## config.mk

```make
export PLATFORM = ihp-sg13g2
export DESIGN_NAME = trig_pattern_gen
export DESIGN_NICKNAME = d
export VERILOG_FILES = /design/src/rtl/trig_pattern_gen.sv
export SDC_FILE = /design/constraint.sdc
export NUM_CORES = 1
export LEC_CHECK = 0
export ABC_CLOCK_PERIOD_IN_PS = 2500
export BUFFER_PORTS_ARGS = -buffer_cell sg13g2_buf_2
export CAP_MARGIN = 30
export CORE_ASPECT_RATIO = 1.2
export CORE_UTILIZATION = 28
export CTS_CLUSTER_DIAMETER = 100
export DETAILED_ROUTE_END_ITERATION = 16
export SETUP_SLACK_MARGIN = 0.2
export SYNTH_ARGS = -nofsm -noshare
export SYNTH_HDL_FRONTEND = slang
export SYNTH_SLANG_ARGS = --single-unit
```

## constraint.sdc

```tcl
create_clock -name clk -period 2.5 [get_ports clk]
set_clock_uncertainty 0.15 [all_clocks]
set_input_delay 0.125 -clock clk [delete_from_list [all_inputs] [get_ports clk]]
set_output_delay 0.125 -clock clk [all_outputs]
set_load 0.01 [all_outputs]
```

## src/rtl/trig_pattern_gen.sv

```systemverilog
// Held-trigger pattern generator: emits repeat_n pulses of hold_len high cycles, each followed by GAP low cycles.
// Optional abort input enabled by defining TRIG_ABORT_EN.
module trig_pattern_gen #(
  parameter int unsigned LEN_W = 4,
  parameter int unsigned CNT_W = 4,
  parameter int unsigned GAP   = 2
) (
  input  logic             clk,
  input  logic             rst,
`ifdef TRIG_ABORT_EN
  input  logic             abort,
`endif
  input  logic             start,
  input  logic [LEN_W-1:0] hold_len,
  input  logic [CNT_W-1:0] repeat_n,
  output logic             trig_out,
  output logic             busy,
  output logic             done
);

  localparam int unsigned GAP_W = (GAP > 1) ? $clog2(GAP) : 1;

  localparam logic [1:0] S_IDLE = 2'd0;
  localparam logic [1:0] S_HIGH = 2'd1;
  localparam logic [1:0] S_GAP  = 2'd2;
  localparam logic [1:0] S_DONE = 2'd3;

  logic [1:0]       state, state_nxt;
  logic [LEN_W-1:0] hold_cnt, hold_cnt_nxt;
  logic [LEN_W-1:0] hold_q, hold_q_nxt;
  logic [GAP_W-1:0] gap_cnt, gap_cnt_nxt;
  logic [CNT_W-1:0] pulse_cnt, pulse_cnt_nxt;
  logic [CNT_W-1:0] rep_q, rep_q_nxt;
  logic             abort_hit;

  // State, counters and registered Moore outputs derived from the next state
  always_ff @(posedge clk) begin
    if (rst) begin
      state     <= S_IDLE;
      hold_cnt  <= '0;
      hold_q    <= '0;
      gap_cnt   <= '0;
      pulse_cnt <= '0;
      rep_q     <= '0;
      trig_out  <= 1'b0;
      busy      <= 1'b0;
      done      <= 1'b0;
    end else begin
      state     <= state_nxt;
      hold_cnt  <= hold_cnt_nxt;
      hold_q    <= hold_q_nxt;
      gap_cnt   <= gap_cnt_nxt;
      pulse_cnt <= pulse_cnt_nxt;
      rep_q     <= rep_q_nxt;
      trig_out  <= (state_nxt == S_HIGH);
      busy      <= (state_nxt != S_IDLE);
      done      <= (state_nxt == S_DONE);
    end
  end

  // Next-state and counter logic; terminal counts are compared before incrementing
  always_comb begin
    state_nxt     = state;
    hold_cnt_nxt  = hold_cnt;
    hold_q_nxt    = hold_q;
    gap_cnt_nxt   = gap_cnt;
    pulse_cnt_nxt = pulse_cnt;
    rep_q_nxt     = rep_q;
    abort_hit     = 1'b0;
`ifdef TRIG_ABORT_EN
    abort_hit     = abort;
`endif
    case (state)
      S_IDLE: begin
        if (start) begin
          hold_q_nxt    = (hold_len == '0) ? LEN_W'(1) : hold_len;
          rep_q_nxt     = repeat_n;
          hold_cnt_nxt  = '0;
          gap_cnt_nxt   = '0;
          pulse_cnt_nxt = '0;
          state_nxt     = (repeat_n == '0) ? S_DONE : S_HIGH;
        end
      end
      S_HIGH: begin
        if (hold_cnt == hold_q - LEN_W'(1)) begin
          hold_cnt_nxt  = '0;
          pulse_cnt_nxt = pulse_cnt + CNT_W'(1);
          state_nxt     = S_GAP;
        end else begin
          hold_cnt_nxt = hold_cnt + LEN_W'(1);
        end
      end
      S_GAP: begin
        if (gap_cnt == GAP_W'(GAP - 1)) begin
          gap_cnt_nxt = '0;
          state_nxt   = (pulse_cnt == rep_q) ? S_DONE : S_HIGH;
        end else begin
          gap_cnt_nxt = gap_cnt + GAP_W'(1);
        end
      end
      S_DONE:  state_nxt = S_IDLE;
      default: state_nxt = S_IDLE;
    endcase
    if (abort_hit && (state == S_HIGH || state == S_GAP))
      state_nxt = S_DONE;
  end

endmodule

```

==> results of run 1 <==
how the worst max path moves through the flow:
stage,startpoint,slack [ns],to,cells past startpoint
finish,hold_cnt[3],0.87,hold_cnt[3],6
global route,hold_cnt[3],0.72,hold_cnt[1],6
CTS,hold_cnt[3],0.89,hold_cnt[3],6
detailed placement,hold_cnt[3],0.93,hold_cnt[3],6
global placement,hold_cnt[3],0.98,hold_cnt[3],6
floorplan,hold_cnt[3],1.24,trig_out,6
cell families (layout without fill, tap and decap cells):
family	after synthesis	in the layout	share of synthesized area, %
AND/OR/NAND/NOR	68	68	27.98
multiplexers	1	1	0.8110
XOR/XNOR	9	9	5.840
AO/OA/AOI/OAI	31	31	13.30
other	1	22	0.3244
buffers and inverters	8	35	3.569
flip-flops	22	22	48.18
worst max-delay path, delay by kind of cell, from the launching register on:
kind / cells / cell delay, ns
AOI/OAI and AO/OA: 2 / 0.54
buffers and inverters: 1 / 0.25
and+or+nand+nor: 2 / 0.21
DFF: 1 / 0.19
xor gates and xnor gates: 1 / 0.13
flip-flops by register name, indices dropped and copies added, names as in the netlist:
signal     count
rep_q          4
trig_out       1
hold_q         4
pulse_cnt      4
busy           1
hold_cnt       4
state          2
gap_cnt        1
done           1
cells in the mapped netlist (all sizes together) (4+ instances only):
| master | number | share of area (%) |
|---|---|---|
| nand2b | 8 | 3.2 |
| a21oi | 16 | 6.5 |
| xnor2 | 8 | 5.2 |
| buf | 6 | 3.1 |
| nand2 | 14 | 4.5 |
| and2 | 5 | 2.0 |
| o21ai | 11 | 4.5 |
| dfrbpq | 22 | 48 |
| nor2 | 8 | 2.8 |
| nor2b | 4 | 1.6 |
| or2 | 7 | 2.9 |
| nor3 | 9 | 3.6 |
layout make-up:
cell class / instances / area share (%)
Clock buffer: 5 / 2.708
Clock inverter: 2 / 0.4062
Inverter: 2 / 0.4062
Multi-Input combinational cell: 109 / 40.01
Sequential cell: 22 / 40.22
Tie cell: 22 / 5.958
Timing Repair Buffer: 26 / 10.29
what timing repair did:
action / CTS / global route
hold buffers: 7 / 0
hold endpoints to repair: 7 / 0
setup endpoints to repair: 0 / 0
per-layer routing:
| layer | wire [µm] | global-route usage [%] |
|---|---|---|
| Metal5 | 0 | 0 |
| Metal4 | 83 | 0 |
| Metal3 | 1612 | 5.467 |
| Metal2 | 1957 | 8.955 |
report_power, final:
part | switching, mW | total, mW | internal (mW)
clock network | 0.0768 | 0.153 | 0.0761
logic | 0.0560 | 0.101 | 0.0448
registers | 0.0125 | 0.517 | 0.504
per-stage QoR:
step | power (mW) | hold slack, ns
4_1_cts | 0.7789 | 0.02113
3_3_place_gp | 0.6150 | 0.1440
3_5_place_dp | 0.6169 | 0.1552
6_report | 0.7711 | 0.02942
2_1_floorplan | 0.5950 | 0.08076
5_1_grt | 0.8072 | 0.01777
==> flow_metrics.tcl, run 1 <==
set metrics [dict create \
    multiInputGateArea_um2 1072 \
    vias_per_cell 5.516 \
    area_growth_syn_to_layout_pct 19.79 \
    drv_fanout 0 \
    cap_violations 0 \
    die_y_um 132.9 \
    fillCellCount 523 \
    synth-main-ff-cell "dfrbpq_1" \
    io_pins 14 \
    rows 25 \
    postCtsSetupRepairBufs 0 \
    slowest_delay_ns 0.40 \
    clock-sinks 22 \
    ys_seq_area_share_pct 48.18 \
    min-delay-start "hold_len[0]" \
    layout_common_cells "dfrbpq_1, tiehi, a21oi_1" \
    cp_data_arrival_time_ns 1.54 \
    rsz0062_at_grt "false" \
    synth_cells 140 \
    detailed_place.area_um2 2482 \
    port_buffers 13 \
    ant_nets 0 \
    totalWireLength_mm 3.652 \
    worst_ep_required_time_ns 2.41 \
    powerDensity_nw_per_um2 287.7 \
    r2r-start "hold_cnt[3]" \
    finalWeightedCongestion 0.4730 \
    rr_endpoint "hold_cnt[3]" \
    avgSynthCellArea_um2 15.98 \
    r2r_slack_ns 0.87 \
    worstHoldEndpoint "hold_q[0]" \
    cts_tree "built" \
    register_area_um2 1078 \
    worst_pin_slew_ns 0.4753 \
    nets 199 \
    setup_ws_ns 0.8724 \
    maxClockFrequency_mhz 614.4 \
    start_kind "register" \
    cts-root-buf "buf_4" \
    pre_cts_ws_ns 0.9296 \
    die-area_um2 15500 \
    clkTransAtPathRegs_ns 0.04 \
    vias 1037 \
    status "finished clean" \
    yosys_register_bits 22 \
    maxSlewHeadroom_pct 81.05 \
    crit_slowest_cell "a221oi_1" \
    wl_per_cell_um 19.43 \
    critical_path_class "register to register" \
    cts_buffers 5 \
    coreArea_um2 7666 \
    drt_iter0_drc 62 \
    final_core_util_pct 34.96 \
    dp_cells 174 \
    post-route-period-util_pct 65.10 \
    grt_max_degree 9 \
    clock_path_buffers 2 \
    fp.dieW_um 116.6 \
    netlist_area_um2 2237 \
    final_cells 188 \
    hpwlAfterDp_mm 2.806 \
    fin_tns_setup_ns 0 \
    drive_gt1_share_pct 12.77 \
    hold_viol 0 \
    final_area_um2 2680 \
    end_kind "register" \
    diodes 0 \
    antenna_found_initial 0 \
    reg2reg_depth 6 \
    initial_utilization_pct 29.18 \
    cts-htree-levels 2 \
    hp-class "primary input to register" \
    p_leak_nw 319.4 \
    drcViolationCount 0 \
    track_usage_pct 3.485 \
    grt_remaining_overflow 0 \
    hold_depth 3 \
    crit_path_cell_trace "xnor2_1, and2_1, a221oi_1, buf_1, o21ai_1, nor3_1" \
    cts_resized 0 \
    synth_cell_type_count 31 \
    first_global_vias 1063 \
    finalSetupViolCount 0 \
    vdd_drop_max_uv 4493 \
    synth_warnings 1 \
    taps 0 \
    worstPathMaxFanout 8 \
    dr.pass1.iters 4 \
    slew_viol_final 0 \
    clk_latency_ns 0.19 \
    grt_pass1_wl_mm 6.105 \
    period_needed_ns 1.628 \
]
No activity file was read; power rests on OpenSTA's default activity.
==> inputs of run 2 (changes only) <==
- ABC_CLOCK_PERIOD_IN_PS: 2500 -> 1300
- clock period: 2.5 -> 1.3 ns (I/O delays scaled with it)
==> run 2 against run 1 <==
  * The flow now finishes with violations (setup timing)
  * Critical path depth is 1 higher
  * Sequential power is 92% higher
  * Hold slack worse by 0.0086 ns
  * Highest routed layer unchanged
  * Clock-buffer cell count is 1 higher
  * Clock power is 100% higher
  * Worst setup slack worse by 0.89 ns
  * Fmax is 23% higher
  * Combinational power grew to 2.6 times the previous value
  * Die area stayed put
  * Non-clock buffer count is 30 higher
  * Register-to-register slack worse by 0.89 ns
==> flow_metrics.tcl, run 2 (synthesis results as in run 1) <==
set metrics [dict create \
    worstPathMaxFanout 6 \
    p_leak_nw 303.6 \
    worst_ep_required_time_ns 1.22 \
    violations "setup timing" \
    grt_max_degree 9 \
    pre_cts_ws_ns 0.02823 \
    ant_nets 0 \
    critical_path_class "register to register" \
    total_power_mw 1.562 \
    clkTransAtPathRegs_ns 0.04 \
    vdd_drop_max_uv 3985 \
    post-route-period-util_pct 101.4 \
    start_kind "register" \
    cp_data_arrival_time_ns 1.24 \
    maxClockFrequency_mhz 758.3 \
    drt_iter0_drc 67 \
    grt_remaining_overflow 0 \
    detailed_place.area_um2 2578 \
    worstHoldEndpoint "gap_cnt" \
    r2r-start "hold_cnt[3]" \
    dr.pass1.iters 4 \
    taps 0 \
    hold_viol 0 \
    hold_depth 3 \
    clock_path_buffers 2 \
    diodes 0 \
    crit_slowest_cell "or4_2" \
    fin_tns_setup_ns -0.01876 \
    crit_buf_inv 2 \
    r2r_slack_ns -0.02 \
    drv_fanout 0 \
    first_global_vias 1148 \
    cts_tree "built" \
    die_y_um 132.9 \
    die-area_um2 15500 \
    vias_per_cell 5.256 \
    crit_family "simple AND/OR/NAND/NOR gates" \
    wl_per_cell_um 18.43 \
    area_growth_syn_to_layout_pct 34.47 \
    fp.dieW_um 116.6 \
    io_pins 14 \
    clk_latency_ns 0.19 \
    drive_gt1_share_pct 20.55 \
    powerDensity_nw_per_um2 519.4 \
    fillCellCount 495 \
    initial_utilization_pct 29.18 \
    drcViolationCount 0 \
    setup_ws_ns -0.01876 \
    grt_pass1_wl_mm 6.458 \
    status "finished, violations left" \
    cts-htree-levels 2 \
    period_needed_ns 1.319 \
    coreArea_um2 7666 \
    rr_endpoint "pulse_cnt[1]" \
    wl_metal4_um 205 \
    crit_path_cell_trace "xnor2_1, buf_1, nor4_2, a221oi_1, buf_2, or4_2, a21oi_2" \
    port_buffers 13 \
    hp-class "primary input to register" \
    wl_metal2_mm 2.286 \
    track_usage_pct 3.776 \
    finalWeightedCongestion 0.4770 \
    antenna_found_initial 0 \
    finalSetupViolCount 1 \
    nets 229 \
    hpwlAfterDp_mm 2.834 \
    cap_violations 0 \
    layout_common_cells "buf_1, tiehi, buf_2" \
    final_area_um2 3008 \
    final_core_util_pct 39.24 \
    totalWireLength_mm 4.036 \
    slowest_delay_ns 0.26 \
    cts-root-buf "buf_4" \
    dr_wl_metal3_mm 1.544 \
    min-delay-start "rst" \
    reg2reg_depth 7 \
    clock-sinks 22 \
    vias 1151 \
    rows 25 \
    worst_pin_slew_ns 0.2021 \
    maxSlewHeadroom_pct 91.94 \
    end_kind "register" \
    slew_viol_final 0 \
    rsz0062_at_grt "true" \
    cts_buffers 5 \
    final_common_cell "buf_1" \
]
-- run 2: cell types whose count changed in the layout (fill, tap and decap cells not counted), moves of 3 or more --
cell / delta
buf_1: +18
buf_2: +8
dfrbpq_1: -6
dfrbpq_2: +6
dlygate4sd3_1: +4
a21oi_1: -3
a21oi_2: +3
-- run 2: power breakdown --
part / switching, mW / total, mW / internal [mW]
clock: 0.154 / 0.309 / 0.155
combinational: 0.128 / 0.261 / 0.133
sequential: 0.0193 / 0.992 / 0.973
-- run 2: worst max-delay path by stage --
stage,slack (ns),cells past startpoint,end,from
after floorplan,0.07,6,trig_out,hold_cnt[3]
after global placement,0.05,6,pulse_cnt[1],hold_cnt[2]
after detailed placement,0.03,6,trig_out,hold_q[0]
after CTS,0.04,6,trig_out,hold_q[3]
after global routing,-0.09,8,done,hold_cnt[3]
final,-0.02,7,pulse_cnt[1],hold_cnt[3]
-- run 2: worst register-to-register path: stages (launching register included) --
cell      delay, ns
dfrbpq_2       0.19
xnor2_1        0.12
buf_1          0.10
nor4_2         0.10
a221oi_1       0.09
buf_2          0.13
or4_2          0.26
a21oi_2        0.06
-- run 2: routing by layer --
metal	vias up	global-route usage, %	share of wire (%)
Metal1	635	-	-
Metal2	486	10.70	57
Metal3	30	5.103	38
Metal4	0	0.1248	5.1
Metal5	-	0	0
-- run 2: area by class of cell --
type	count	area, µm²	share of cell area [%]
Clock buffer	6	79.83	2.654
Clock inverter	2	10.89	0.3619
Inverter	2	10.89	0.3619
Multi-Input combinational cell	109	1107	36.79
Sequential cell	22	1089	36.19
Tie cell	22	159.7	5.308
Timing Repair Buffer	56	551.6	18.34
-- run 2: metrics by stage --
step,hold WS (ns),std cells
after floorplan,0.02076,161
after global placement,0.09370,185
after detailed placement,0.09726,185
after CTS,0.007241,214
after global routing,0.01833,219
final,0.02079,219
-- run 2: repair_timing --
item,in CTS,in global routing
endpoints found under the setup margin,14,17
gates resized for setup,8,3
setup buffers,10,5
hold buffers,11,0
endpoints found under the hold margin,12,0
pin swaps,12,4
==> inputs of run 3 (changes only) <==
- BUFFER_PORTS_ARGS: -buffer_cell sg13g2_buf_2 -> unset
- DONT_BUFFER_PORTS: unset -> 1
==> run 3 against run 2 <==
  * Combinational power decreased by 12%
  * Largest power group unchanged
  * The flow finishes with violations (hold timing)
  * Hold slack got worse by 0.25 ns
  * Sequential power about the same
  * Power shrank 1.6%
  * Register-to-register slack better by 0.05 ns
==> flow_metrics.tcl, run 3 (synthesis results as in run 1) <==
set metrics [dict create \
    dp_cells 168 \
    setup_ws_ns 0.02679 \
    worst_ep_required_time_ns 1.21 \
    grt_remaining_overflow 0 \
    maxSlewHeadroom_pct 91.53 \
    end_kind "register" \
    finalWeightedCongestion 0.4861 \
    hp-class "primary input to register" \
    period_needed_ns 1.273 \
    fp.dieW_um 116.6 \
    layout_common_cells "tiehi, dfrbpq_1, nand2_1, buf_1, a21oi_1" \
    powerDensity_nw_per_um2 566.3 \
    cts_tree "built" \
    rsz0062_at_grt "true" \
    cts_buffers 5 \
    hold_viol 22 \
    start_kind "register" \
    critical_path_class "register to register" \
    p_leak_nw 314.5 \
    dr.pass1.iters 5 \
    vias_per_cell 5.658 \
    cp_data_arrival_time_ns 1.19 \
    clk_latency_ns 0.19 \
    vias 1058 \
    whs_ns -0.2302 \
    status "finished, violations left" \
    initial_utilization_pct 29.18 \
    multiInputGateArea_um2 1134 \
    slew_viol_final 0 \
    fin_tns_setup_ns 0 \
    die-area_um2 15500 \
    r2r_slack_ns 0.03 \
    rows 25 \
    hpwlAfterDp_mm 2.834 \
    cap_violations 0 \
    ant_nets 0 \
    clock-sinks 22 \
    clock_path_buffers 2 \
    final_area_um2 2714 \
    io_pins 14 \
    detailed_place.area_um2 2428 \
    finalSetupViolCount 0 \
    cp-startpoint "hold_cnt[3]" \
    final_common_cell "tiehi" \
    dr_wl_metal3_mm 1.513 \
    wl_metal2_mm 2.380 \
    area_growth_syn_to_layout_pct 21.33 \
    pre_cts_ws_ns 0.02505 \
    vdd_drop_max_uv 3243 \
    maxClockFrequency_mhz 785.4 \
    totalWireLength_mm 4.000 \
    worstPathMaxFanout 4 \
    track_usage_pct 3.637 \
    post-route-period-util_pct 97.94 \
    drcViolationCount 0 \
    total_power_mw 1.537 \
    violations "hold timing" \
    first_global_vias 980 \
    drive_gt1_share_pct 20.86 \
    wl_per_cell_um 21.39 \
    taps 0 \
    final_core_util_pct 35.41 \
    port_buffers 0 \
    cts-htree-levels 2 \
    r2r-start "hold_cnt[3]" \
    die_y_um 132.9 \
    diodes 0 \
    min-delay-start "rst" \
    clkTransAtPathRegs_ns 0.05 \
    drv_fanout 0 \
    antenna_found_initial 0 \
    register_area_um2 1089 \
    cts-root-buf "buf_4" \
    worst_pin_slew_ns 0.2125 \
    wl_metal4_um 105 \
    grt_max_degree 24 \
    fillCellCount 525 \
    final_cells 187 \
    grt_pass1_wl_mm 6.069 \
    drt_iter0_drc 70 \
    nets 197 \
    coreArea_um2 7666 \
]
[run 3: cell type report]
| cell class | count | share of cell area, % |
|---|---|---|
| clock buffer | 6 | 2.941 |
| clock inverter | 2 | 0.4011 |
| inverter | 2 | 0.4011 |
| multi-input combinational | 109 | 41.78 |
| sequential | 22 | 40.11 |
| tie | 22 | 5.882 |
| timing repair buffer | 24 | 8.489 |
[run 3: timing repair]
| item | in CTS | in global routing |
|---|---|---|
| hold endpoints to repair | 22 | 22 |
| endpoints found under the setup margin | 17 | 21 |
| gates resized for setup | 7 | 14 |
| setup buffers | 5 | 5 |
| pin swaps | 6 | 7 |
[run 3: metal layers]
layer	vias to the layer above	share of wire [%]	track usage (%)
Metal2	463	60	10.61
Metal1	575	-	-
Metal4	0	2.6	0
Metal3	20	38	4.784
Metal5	-	0	0
[run 3: path summary, 6_finish.rpt]
| kind | to | depth (start not counted) |
|---|---|---|
| worst max-delay path | done | 7 |
| worst min-delay path | pulse_cnt[1] | 1 |
| worst max register to register | done | 7 |
| worst min register to register | rep_q[3] | 2 |
[run 3: worst max-delay path, cell delays in order (launching register included)]
cell and delay [ns]:
dfrbpq_2 0.20, xnor2_1 0.12, and2_1 0.09, a221oi_1 0.16
buf_2 0.15, o21ai_1 0.11, buf_1 0.10, a22oi_1 0.07
[run 3: report_power, final]
part           internal [mW]  switching [mW]  total, mW
combinational          0.115           0.114      0.229
sequential             0.972          0.0228      0.995
clock                  0.155           0.157      0.313
